## config.mk

```make
export PLATFORM = asap7
export DESIGN_NAME = multicycle_controller_flat
export DESIGN_NICKNAME = d
export VERILOG_FILES = /design/src/rtl/multicycle_controller_if.sv /design/src/rtl/multicycle_controller.sv /design/src/flat_wrapper.sv
export SDC_FILE = /design/constraint.sdc
export NUM_CORES = 1
export LEC_CHECK = 0
export BUFFER_PORTS_ARGS = -buffer_cell BUFx2_ASAP7_75t_R
export CAP_MARGIN = 15
export CORE_AREA = 2 2 8.7 10.5
export CORNER = TC
export CTS_CLUSTER_SIZE = 8
export DETAILED_ROUTE_END_ITERATION = 16
export DIE_AREA = 0 0 10.7 12.5
export PLACE_DENSITY = 0.71
export SLEW_MARGIN = 20
export SYNTH_ARGS = -nofsm -noshare
export SYNTH_HDL_FRONTEND = slang
export SYNTH_SLANG_ARGS = --single-unit
```

## constraint.sdc

```tcl
# times in ps, capacitances in fF
create_clock -name clk -period 700 [get_ports clk]
set_input_delay 140 -clock clk [delete_from_list [all_inputs] [get_ports clk]]
set_output_delay 140 -clock clk [all_outputs]
set_load 3 [all_outputs]
```

## src/rtl/multicycle_controller_if.sv

```systemverilog
// Control/handshake bundle between the multicycle controller and its
// environment (instruction memory, data memory, datapath, status).
//   master : the controller side (drives requests, strobes and status)
//   slave  : the environment side (drives run, instr and the acks)
interface multicycle_controller_if;
  logic       run;
  logic [7:0] instr;        // [7:4] opcode, [3:0] funct; valid with imem_ack
  logic       imem_req;
  logic       imem_ack;
  logic       dmem_ack;
  logic       mem_read;
  logic       mem_write;
  logic       ir_write;
  logic       pc_write;
  logic       jump;
  logic       reg_write;
  logic       reg_dst;
  logic       alu_src;
  logic       mem_to_reg;
  logic [2:0] alu_op;       // 000 ADD, 001 SUB
  logic [2:0] state;
  logic [7:0] retire_cnt;
  logic       err_illegal;
  logic       err_timeout;

  modport master (
    input  run, instr, imem_ack, dmem_ack,
    output imem_req, mem_read, mem_write, ir_write, pc_write, jump,
           reg_write, reg_dst, alu_src, mem_to_reg, alu_op,
           state, retire_cnt, err_illegal, err_timeout
  );

  modport slave (
    output run, instr, imem_ack, dmem_ack,
    input  imem_req, mem_read, mem_write, ir_write, pc_write, jump,
           reg_write, reg_dst, alu_src, mem_to_reg, alu_op,
           state, retire_cnt, err_illegal, err_timeout
  );
endinterface

```

## src/rtl/multicycle_controller.sv

```systemverilog
// Multicycle CPU control FSM: FETCH -> DECODE -> EXEC -> MEM -> WB for
// R-type / LW / SW, with JMP completing in DECODE. Memory waits are bounded
// by MEM_TIMEOUT un-acked cycles; illegal opcodes and timeouts park the FSM
// in ERR until reset.
// Ports:
//   clk   : single clock, rising edge
//   rst_n : asynchronous active-low reset
//   bus   : multicycle_controller_if.master (handshakes, strobes, status)
module multicycle_controller #(
  parameter int MEM_TIMEOUT = 15  // 1..15 un-acked wait cycles
) (
  input  logic                     clk,
  input  logic                     rst_n,
  multicycle_controller_if.master  bus
);

  typedef enum logic [2:0] {
    IDLE   = 3'd0,
    FETCH  = 3'd1,
    DECODE = 3'd2,
    EXEC   = 3'd3,
    MEM    = 3'd4,
    WB     = 3'd5,
    ERR    = 3'd6,
    BAD    = 3'd7
  } state_t;

  localparam logic [3:0] OP_R   = 4'h0;
  localparam logic [3:0] OP_LW  = 4'h1;
  localparam logic [3:0] OP_SW  = 4'h2;
  localparam logic [3:0] OP_JMP = 4'h6;
  localparam logic [3:0] TMO    = 4'(MEM_TIMEOUT);

  state_t     st, st_nxt;
  logic [3:0] opcode, funct;
  logic [3:0] wait_cnt, wait_nxt, wait_inc;
  logic [7:0] retire_cnt;
  logic       err_ill, err_tmo;
  logic       retire, set_ill, set_tmo;
  logic       ack, tmo;
  logic       is_r, is_lw, is_sw, is_jmp;

  assign is_r   = (opcode == OP_R);
  assign is_lw  = (opcode == OP_LW);
  assign is_sw  = (opcode == OP_SW);
  assign is_jmp = (opcode == OP_JMP);

  // Only one memory wait can be in progress, so one counter serves both.
  assign ack      = (st == FETCH) ? bus.imem_ack : bus.dmem_ack;
  assign wait_inc = wait_cnt + 4'd1;
  assign tmo      = !ack && (wait_inc == TMO);

  always_ff @(posedge clk or negedge rst_n) begin
    if (!rst_n) begin
      st         <= IDLE;
      opcode     <= '0;
      funct      <= '0;
      wait_cnt   <= '0;
      retire_cnt <= '0;
      err_ill    <= 1'b0;
      err_tmo    <= 1'b0;
    end else begin
      st       <= st_nxt;
      wait_cnt <= wait_nxt;
      if (st == FETCH && bus.imem_ack) {opcode, funct} <= bus.instr;
      if (retire)  retire_cnt <= retire_cnt + 8'd1;
      if (set_ill) err_ill    <= 1'b1;
      if (set_tmo) err_tmo    <= 1'b1;
    end
  end

  always_comb begin
    st_nxt         = st;
    wait_nxt       = '0;
    retire         = 1'b0;
    set_ill        = 1'b0;
    set_tmo        = 1'b0;
    bus.imem_req   = 1'b0;
    bus.ir_write   = 1'b0;
    bus.pc_write   = 1'b0;
    bus.jump       = 1'b0;
    bus.reg_write  = 1'b0;
    bus.reg_dst    = 1'b0;
    bus.alu_src    = 1'b0;
    bus.mem_to_reg = 1'b0;
    bus.mem_read   = 1'b0;
    bus.mem_write  = 1'b0;
    bus.alu_op     = 3'b000;
    unique case (st)
      IDLE: if (bus.run) st_nxt = FETCH;
      FETCH: begin
        bus.imem_req = 1'b1;
        // ir_write and the SW pc_write are qualified by the ack so the
        // strobe lands in the very cycle the memory accepts; everything
        // else depends only on state and the latched opcode/funct.
        bus.ir_write = bus.imem_ack;
        if (bus.imem_ack)  st_nxt = DECODE;
        else if (tmo)      begin st_nxt = ERR; set_tmo = 1'b1; end
        else               wait_nxt = wait_inc;
      end
      DECODE: begin
        if (is_r || is_lw || is_sw) st_nxt = EXEC;
        else if (is_jmp) begin
          bus.jump     = 1'b1;
          bus.pc_write = 1'b1;
          retire       = 1'b1;
          st_nxt       = bus.run ? FETCH : IDLE;
        end else begin
          st_nxt  = ERR;
          set_ill = 1'b1;
        end
      end
      EXEC: begin
        bus.alu_op  = (is_r && funct == 4'h1) ? 3'b001 : 3'b000;
        bus.alu_src = is_lw || is_sw;
        st_nxt      = is_r ? WB : MEM;
      end
      MEM: begin
        bus.mem_read  = is_lw;
        bus.mem_write = is_sw;
        bus.alu_src   = 1'b1;
        bus.pc_write  = is_sw && bus.dmem_ack;
        if (bus.dmem_ack) begin
          if (is_lw) st_nxt = WB;
          else begin
            retire = 1'b1;
            st_nxt = bus.run ? FETCH : IDLE;
          end
        end else if (tmo) begin
          st_nxt  = ERR;
          set_tmo = 1'b1;
        end else wait_nxt = wait_inc;
      end
      WB: begin
        bus.reg_write  = 1'b1;
        bus.pc_write   = 1'b1;
        bus.reg_dst    = is_r;
        bus.mem_to_reg = is_lw;
        bus.alu_src    = is_lw;
        retire         = 1'b1;
        st_nxt         = bus.run ? FETCH : IDLE;
      end
      ERR:     st_nxt = ERR;
      default: st_nxt = ERR;  // code 7 is never entered; recover into ERR
    endcase
  end

  assign bus.state       = st;
  assign bus.retire_cnt  = retire_cnt;
  assign bus.err_illegal = err_ill;
  assign bus.err_timeout = err_tmo;

endmodule

```

## src/flat_wrapper.sv

```systemverilog
// flat-port wrapper written by rule: the top's interface ports become plain ports
module multicycle_controller_flat 
#(
  parameter int MEM_TIMEOUT = 15                               
)
  (clk, rst_n, bus_run, bus_instr, bus_imem_ack, bus_dmem_ack, bus_imem_req, bus_mem_read, bus_mem_write, bus_ir_write, bus_pc_write, bus_jump, bus_reg_write, bus_reg_dst, bus_alu_src, bus_mem_to_reg, bus_alu_op, bus_state, bus_retire_cnt, bus_err_illegal, bus_err_timeout);
  multicycle_controller_if bus_i ();
  input  logic clk;
  input  logic rst_n;
  input wire logic [$bits(bus_i.run)-1:0] bus_run;
  input wire logic [$bits(bus_i.instr)-1:0] bus_instr;
  input wire logic [$bits(bus_i.imem_ack)-1:0] bus_imem_ack;
  input wire logic [$bits(bus_i.dmem_ack)-1:0] bus_dmem_ack;
  output wire logic [$bits(bus_i.imem_req)-1:0] bus_imem_req;
  output wire logic [$bits(bus_i.mem_read)-1:0] bus_mem_read;
  output wire logic [$bits(bus_i.mem_write)-1:0] bus_mem_write;
  output wire logic [$bits(bus_i.ir_write)-1:0] bus_ir_write;
  output wire logic [$bits(bus_i.pc_write)-1:0] bus_pc_write;
  output wire logic [$bits(bus_i.jump)-1:0] bus_jump;
  output wire logic [$bits(bus_i.reg_write)-1:0] bus_reg_write;
  output wire logic [$bits(bus_i.reg_dst)-1:0] bus_reg_dst;
  output wire logic [$bits(bus_i.alu_src)-1:0] bus_alu_src;
  output wire logic [$bits(bus_i.mem_to_reg)-1:0] bus_mem_to_reg;
  output wire logic [$bits(bus_i.alu_op)-1:0] bus_alu_op;
  output wire logic [$bits(bus_i.state)-1:0] bus_state;
  output wire logic [$bits(bus_i.retire_cnt)-1:0] bus_retire_cnt;
  output wire logic [$bits(bus_i.err_illegal)-1:0] bus_err_illegal;
  output wire logic [$bits(bus_i.err_timeout)-1:0] bus_err_timeout;
  assign bus_i.run = bus_run;
  assign bus_i.instr = bus_instr;
  assign bus_i.imem_ack = bus_imem_ack;
  assign bus_i.dmem_ack = bus_dmem_ack;
  assign bus_imem_req = bus_i.imem_req;
  assign bus_mem_read = bus_i.mem_read;
  assign bus_mem_write = bus_i.mem_write;
  assign bus_ir_write = bus_i.ir_write;
  assign bus_pc_write = bus_i.pc_write;
  assign bus_jump = bus_i.jump;
  assign bus_reg_write = bus_i.reg_write;
  assign bus_reg_dst = bus_i.reg_dst;
  assign bus_alu_src = bus_i.alu_src;
  assign bus_mem_to_reg = bus_i.mem_to_reg;
  assign bus_alu_op = bus_i.alu_op;
  assign bus_state = bus_i.state;
  assign bus_retire_cnt = bus_i.retire_cnt;
  assign bus_err_illegal = bus_i.err_illegal;
  assign bus_err_timeout = bus_i.err_timeout;
  multicycle_controller #(.MEM_TIMEOUT(MEM_TIMEOUT)) u_core (.clk(clk), .rst_n(rst_n), .bus(bus_i));
endmodule
```

==> results of run 1 <==
layout by cell type, fill, tap and decap left out, types with 6 or more instances in the layout:
cell type | synthesis | layout
INVx1 | 19 | 19
AO21x1 | 14 | 14
NOR2x1 | 8 | 8
BUFx2 | 3 | 39
AND3x1 | 6 | 6
OR3x1 | 9 | 9
AND2x2 | 15 | 15
NAND2x1 | 6 | 6
DFFASRHQNx1 | 25 | 25
TIEHIx1 | 1 | 25
routing by layer:
metal | track usage | part of all wire | vias to the layer above
M1 | - | - | 584
M2 | 0.0830 | 0.37 | 825
M3 | 0.0831 | 0.50 | 88
M4 | 0.0120 | 0.070 | 29
M5 | 0.0172 | 0.056 | 0
M6 | 0 | 0 | 0
M7 | 0 | 0 | -
state kept, by name, indices dropped and copies added (netlist names):
signal                  cells
u_core.bus.err_timeout      1
u_core.opcode               4
u_core.bus.err_illegal      1
u_core.bus.retire_cnt       8
u_core.funct                4
u_core.bus.state            3
u_core.wait_cnt             4
worst paths after layout:
path / cells after the start / from / to
worst max-delay path: 4 / u_core.bus.state[2]$_DFFE_PN0P_ / bus_ir_write
worst min-delay path: 1 / u_core.bus.err_illegal$_DFFE_PN0P_ / u_core.bus.err_illegal$_DFFE_PN0P_
worst max register to register: 5 / u_core.bus.state[0]$_DFFE_PN0P_ / u_core.bus.retire_cnt[3]$_DFFE_PN0P_
worst min register to register: 1 / u_core.bus.err_illegal$_DFFE_PN0P_ / u_core.bus.err_illegal$_DFFE_PN0P_
max in group asynchronous: 1 / rst_n / u_core.bus.retire_cnt[3]$_DFFE_PN0P_
min in group asynchronous: 1 / rst_n / u_core.bus.retire_cnt[4]$_DFFE_PN0P_
synth_stat cells:
cell	count
OR2x2	1
OA211x2	3
AO21x1	14
AND5x1	2
AO222x2	1
AOI221x1	1
AO32x1	1
OR3x1	9
NAND2x1	6
BUFx3	3
INVx1	19
OA31x2	1
XOR2x2	2
NOR2x1	8
TIEHIx1	1
OA21x2	3
XNOR2x2	3
BUFx6f	1
BUFx12f	1
AND4x2	1
INVx11	1
AO221x1	1
OR4x1	4
AND4x1	4
OAI22x1	1
AND3x1	6
OAI21x1	3
OR4x2	1
BUFx2	3
DFFASRHQNx1	25
AND2x2	15
TIELOx1	1
INVx2	1
XNOR2x1	4
where the power goes:
group	internal (mW)	total (mW)	leakage [nW]	switching, mW
registers	0.0294	0.0303	4.19	0.000961
logic	0.00252	0.00619	16.4	0.00365
clock network	0.00520	0.0189	0.307	0.0137
layout make-up:
| type | instances | area [um^2] |
|---|---|---|
| fillers | 309 | 27.4 |
| multi-input cells | 95 | 9.96 |
| flip-flops and latches | 25 | 9.48 |
| repair buffers | 36 | 2.62 |
| well taps | 60 | 1.75 |
| tie cells | 27 | 1.18 |
| inverters | 21 | 1.08 |
| clock buffers | 3 | 0.219 |
| clock inverters | 1 | 0.0875 |
cells by family (layout without fill, tap and decap cells):
kind of cell    Yosys count  count (layout)  share of synthesized area
xor+xnor                  9               9                     0.0699
simple gates             57              57                      0.243
buf+inv                  29              61                     0.0916
flops                    25              25                      0.441
compound gates           29              29                      0.151
other cells               2              27                    0.00407
worst max-delay path: stages, from the launching register on:
cell and delay [ps]:
DFFASRHQNx1 117, NAND2x1 50, OR3x1 39, INVx1 49, BUFx2 43
per-stage QoR:
step / area (um^2) / power [mW] / worst slack, ps / std cells
after floorplan: 22.6 / 0.0355 / 315 / 176
after global placement: 26.1 / 0.0376 / 256 / 264
after detailed placement: 26.1 / 0.0376 / 253 / 264
after CTS: 26.4 / 0.0559 / 207 / 268
after global routing: 26.4 / 0.0574 / 194 / 268
final: 26.4 / 0.0555 / 208 / 268
==> flow_summary.ini, run 1 <==
[finish]
area_delta_synth_final_pct = 22.7
post-route-util = 0.490
nNetsFinal = 222
n_antenna_cell = 0
drive_above_1_share = 0.351

[die]
die_h_um = 12.5
ios = 39
dieArea_um2 = 134
die_w_um = 10.7
core-area_um2 = 53.8
initial_core_util = 0.399
rows = 30

[detailed_routing]
ant_nets = 0
initialDrtViolationCount = 37
vias_per_cell = 5.69
dr_wl_m3_um = 214
num_vias = 1526
dr_wl_m4_um = 30
wire_per_inst_um = 1.59
drtPass1Iterations = 2
drt-m2-wl_um = 157
wl_um = 426
drc = 0

[global_routing]
first_global_vias = 1384
grt_start_max_net_pins = 26
grt_pass1_wl_um = 697
grt_usage = 0.0403
grt_overflow = 0

[setup_path]
critPathRequiredTime_ps = 560
worstSetupStartpointType = register
crit_type = register to output pin
end_kind = output pin
critical_path_peak_fanout = 13
worstPathArrival_ps = 352
rrSetupSlack_ps = 374

[logic_synthesis]
yosysWarnings = 1
synth_top_area_cell = DFFASRHQNx1
syn_avg_cell_area_um2 = 0.142
ys_types = 34
synth_cells = 151
ys_ff_latch = 25
yosysSeqAreaShare = 0.441
synth_top_cell_area_share = 0.441
syn-cell-area_um2 = 21.5
synth_area_leaders = DFFASRHQNx1, AND2x2, AO21x1

[power_and_ir_drop]
vdd_drop_max_mv = 0.735
power_leakage_nw = 20.9
power-per-cell-area_nw_per_um2 = 2100

[clock_tree]
tritoncts = built
clk_pin_slew_ps = 46
cts_buffers = 3
htreeDepth = 1
cts_root_buffer = BUFx2
ctsResizeCount = 0
postCtsHoldBufs = 0
clock_sinks = 25
clk-insertion-delay-late_ps = 52
cts_setup_buffers = 0
cts_buffer_depth = 2

[timing]
finalSetupViolCount = 0
rsz0062_at_grt = no
relSlewSlack = 0.605
final.setup.tns_ps = 0
fmax_ghz = 2.03
finalHoldViolCount = 0
finClkSkew_ps = 5.29
min_period_over_period = 0.702
tightest_slew_ps = 126
drv_slew = 0
fin_hold_ws_ps = 54.2
period_needed_ps = 492

[place]
portBuffers = 36
hpwl_um = 341
gp_congestion = 0.519

[status]
status = finished clean

[min_path]
min_path_type = register to register

[flow_run]
max_cap_violations = 0
(Power assumes the default switching activity.)
==> run 2, diff against run 1 <==
clock period = 460 ps   (was 700 ps; I/O delays follow)
==> flow_summary.ini, run 2 (synthesis results as in run 1) <==
[detailed_routing]
dr_wl_m4_um = 31
drt-m2-wl_um = 156
wire_per_inst_um = 1.60
ant_nets = 0
dr_wl_m3_um = 219
initialDrtViolationCount = 26
drtPass1Iterations = 2
routed.top_layer = M5
drc = 0
num_vias = 1524
vias_per_cell = 5.64
wl_um = 432

[die]
die_w_um = 10.7
rows = 30
die_h_um = 12.5
initial_core_util = 0.399
ios = 39
dieArea_um2 = 134
core-area_um2 = 53.8

[clock_tree]
cts_buffers = 3
cts_root_buffer = BUFx2
ctsResizeCount = 0
tritoncts = built
postCtsHoldBufs = 0
clock_sinks = 25
cts_setup_buffers = 0
clk-insertion-delay-late_ps = 52
cts_buffer_depth = 2
clk_pin_slew_ps = 47
htreeDepth = 1

[flow_run]
max_cap_violations = 0

[power_and_ir_drop]
power_leakage_nw = 21.3
power-per-cell-area_nw_per_um2 = 3220
vdd_drop_max_mv = 1.20

[finish]
drive_above_1_share = 0.357
largest_register_ffs = 8
n_antenna_cell = 0
stdcell_area_um2 = 26.6
largest_register = u_core.bus.retire_cnt
final_common_cell = BUFx2
nNetsFinal = 224
final_cell_mix = BUFx2, DFFASRHQNx1, TIEHIx1, INVx1, AND2x2
area_delta_synth_final_pct = 23.7

[status]
status = finished clean

[global_routing]
grt_overflow = 0
first_global_vias = 1469
grt_start_max_net_pins = 26
grt_pass1_wl_um = 714
grt_usage = 0.0410

[timing]
period_needed_ps = 417
relSlewSlack = 0.651
rsz0062_at_grt = no
final.setup.tns_ps = 0
fmax_ghz = 2.40
finClkSkew_ps = 5.65
finalSetupViolCount = 0
min_period_over_period = 0.907
drv_slew = 0
tightest_slew_ps = 112
finalHoldViolCount = 0

[place]
hpwl_um = 351
dpl-instance-area_um2 = 26.2
gp_congestion = 0.514
portBuffers = 36

[setup_path]
critPathRequiredTime_ps = 368
cp_num_buf_inv = 3
critical_path.top_delay_family = flip-flops
crit_type = register to output pin
worstPathCellList = NAND2x1 -> OR3x1 -> INVx1 -> BUFx3 -> BUFx2
slowest_delay_ps = 111
cp_slowest_cell = DFFASRHQNx1
worstPathArrival_ps = 325
critical_path_peak_fanout = 13
end_kind = output pin
worstSetupStartpointType = register

[min_path]
min_path_type = input pin to async pin
[run 2: path summary, 6_finish.rpt]
check	from	endpoint	slack [ps]	depth (start not counted)
worst max register to register	u_core.bus.state[0]$_DFFE_PN0P_	u_core.bus.retire_cnt[3]$_DFFE_PN0P_	134	5
worst min register to register	u_core.bus.err_timeout$_DFFE_PN0P_	u_core.bus.err_timeout$_DFFE_PN0P_	54	1
worst max-delay path	u_core.bus.state[2]$_DFFE_PN0P_	bus_ir_write	43	5
worst min-delay path	rst_n	u_core.bus.retire_cnt[4]$_DFFE_PN0P_	47	1
min in group clk	bus_instr[6]	u_core.opcode[2]$_DFFE_PN0P_	50	2
max in group asynchronous	rst_n	u_core.wait_cnt[1]$_DFF_PN0_	384	1
[run 2: per-layer routing]
metal  track usage  vias to the layer above
M7               0                        -
M3          0.0861                       79
M2          0.0843                      828
M5          0.0151                        0
M1               -                      589
M4          0.0129                       28
M6               0                        0
[run 2: power by group]
group	switching [mW]	internal, mW
clock network	0.0216	0.00843
registers	0.00146	0.0447
logic	0.00563	0.00385
[run 2: cell type report]
| type | instances | area [um^2] |
|---|---|---|
| well taps | 60 | 1.75 |
| clock inverters | 1 | 0.117 |
| fillers | 322 | 27.2 |
| clock buffers | 3 | 0.219 |
| flip-flops and latches | 25 | 9.48 |
| repair buffers | 38 | 2.80 |
| multi-input cells | 95 | 9.96 |
| tie cells | 27 | 1.18 |
| inverters | 21 | 1.08 |
[run 2: through the flow]
stage	std cells	setup slack, ps	hold slack (ps)	utilization	power, mW
after floorplan	176	157	53.6	-	0.0541
final	270	42.8	47.2	0.494	0.0857
after detailed placement	266	110	56.1	0.488	0.0573
after global placement	266	114	55.5	0.488	0.0572
after global routing	270	29.3	47.6	0.494	0.0885
after CTS	270	43.3	47.9	0.494	0.0863
==> run 3, diff against run 2 <==
PLACE_DENSITY = not set   (was 0.71)
TNS_END_PERCENT = 100   (was not set)
==> flow_summary.ini, run 3 (synthesis results as in run 1) <==
[status]
status = finished clean

[setup_path]
critPathRequiredTime_ps = 368
end_kind = output pin
rrSetupSlack_ps = 138
worstSetupStartpointType = register
crit_type = register to output pin
worstPathArrival_ps = 304
critical_path_peak_fanout = 11

[detailed_routing]
vias_per_cell = 5.61
wire_per_inst_um = 1.65
ant_nets = 0
num_vias = 1510
drtPass1Iterations = 3
wl_um = 444
drc = 0
initialDrtViolationCount = 45

[power_and_ir_drop]
power_leakage_nw = 21.1
vdd_drop_max_mv = 1.20
power-per-cell-area_nw_per_um2 = 3250
p_total_mw = 0.0861

[clock_tree]
htreeDepth = 1
clock_sinks = 25
clk-insertion-delay-late_ps = 53
cts_root_buffer = BUFx2
postCtsHoldBufs = 0
cts_buffer_depth = 2
tritoncts = built
ctsResizeCount = 0
clk_pin_slew_ps = 49
cts_setup_buffers = 0
cts_buffers = 3

[finish]
final_common_cell = BUFx2
largest_register = u_core.bus.retire_cnt
nNetsFinal = 223
n_antenna_cell = 0
area_delta_synth_final_pct = 23.3
final_cell_mix = BUFx2, DFFASRHQNx1, TIEHIx1, INVx1, AND2x2
stdcell_area_um2 = 26.5
largest_register_ffs = 8
drive_above_1_share = 0.354

[global_routing]
grt_pass1_wl_um = 708
grt_usage = 0.0409
grt_start_max_net_pins = 26
first_global_vias = 1498
grt_overflow = 0

[place]
portBuffers = 36
hpwl_um = 361
dpl-instance-area_um2 = 26.2
gp_congestion = 0.541

[timing]
min_period_over_period = 0.861
drv_slew = 0
fmax_ghz = 2.52
finClkSkew_ps = 5.97
final.setup.tns_ps = 0
finalHoldViolCount = 0
finalSetupViolCount = 0
relSlewSlack = 0.605
tightest_slew_ps = 126
rsz0062_at_grt = no
period_needed_ps = 396

[die]
core-area_um2 = 53.8
die_h_um = 12.5
die_w_um = 10.7
initial_core_util = 0.399
ios = 39
rows = 30
dieArea_um2 = 134

[min_path]
min_path_type = input pin to async pin

[flow_run]
max_cap_violations = 0
run 3: worst paths after layout:
check | end | from | cells past startpoint
max | bus_reg_dst | u_core.bus.state[0]$_DFFE_PN0P_ | 4
min in group clk | u_core.funct[2]$_DFFE_PN0P_ | bus_instr[2] | 2
max reg2reg | u_core.bus.retire_cnt[3]$_DFFE_PN0P_ | u_core.bus.state[0]$_DFFE_PN0P_ | 5
max in group asynchronous | u_core.bus.state[2]$_DFFE_PN0P_ | rst_n | 1
min | u_core.bus.retire_cnt[7]$_DFFE_PN0P_ | rst_n | 1
min reg2reg | u_core.bus.err_timeout$_DFFE_PN0P_ | u_core.bus.err_timeout$_DFFE_PN0P_ | 1
run 3: area by class of cell:
cell class | instances | area, um^2
fill | 310 | 27.3
multi-input combinational | 95 | 9.96
sequential | 25 | 9.48
timing repair buffer | 37 | 2.71
tap | 60 | 1.75
tie | 27 | 1.18
inverter | 21 | 1.08
clock buffer | 3 | 0.219
clock inverter | 1 | 0.117
run 3: per-layer routing:
metal,routed length (um),up-vias,GRT usage,part of all wire
M7,0,-,0,0
M6,0,0,0,0
M5,21,0,0.0132,0.047
M4,36,28,0.0178,0.081
M3,234,81,0.0910,0.53
M2,152,813,0.0753,0.34
M1,-,588,-,-
run 3: critical path: stages (launching register included):
cell,delay [ps]
DFFASRHQNx1,103
INVx2,37
AND3x1,41
AND5x1,44
BUFx2,25
run 3: power by group:
| part | internal, mW | leakage (nW) | switching, mW |
|---|---|---|---|
| clock network | 0.00842 | 0.358 | 0.0221 |
| registers | 0.0447 | 4.19 | 0.00145 |
| logic | 0.00385 | 16.6 | 0.00558 |
| total | 0.0570 | 21.1 | 0.0291 |
run 3: metrics by stage:
step	utilization	worst slack (ps)	std cells	hold WS, ps
floorplan	-	157	176	53.6
global placement	0.486	134	265	56.0
detailed placement	0.486	131	265	56.2
CTS	0.492	63.3	269	46.7
global route	0.492	48.9	269	43.1
finish	0.492	63.9	269	44.7
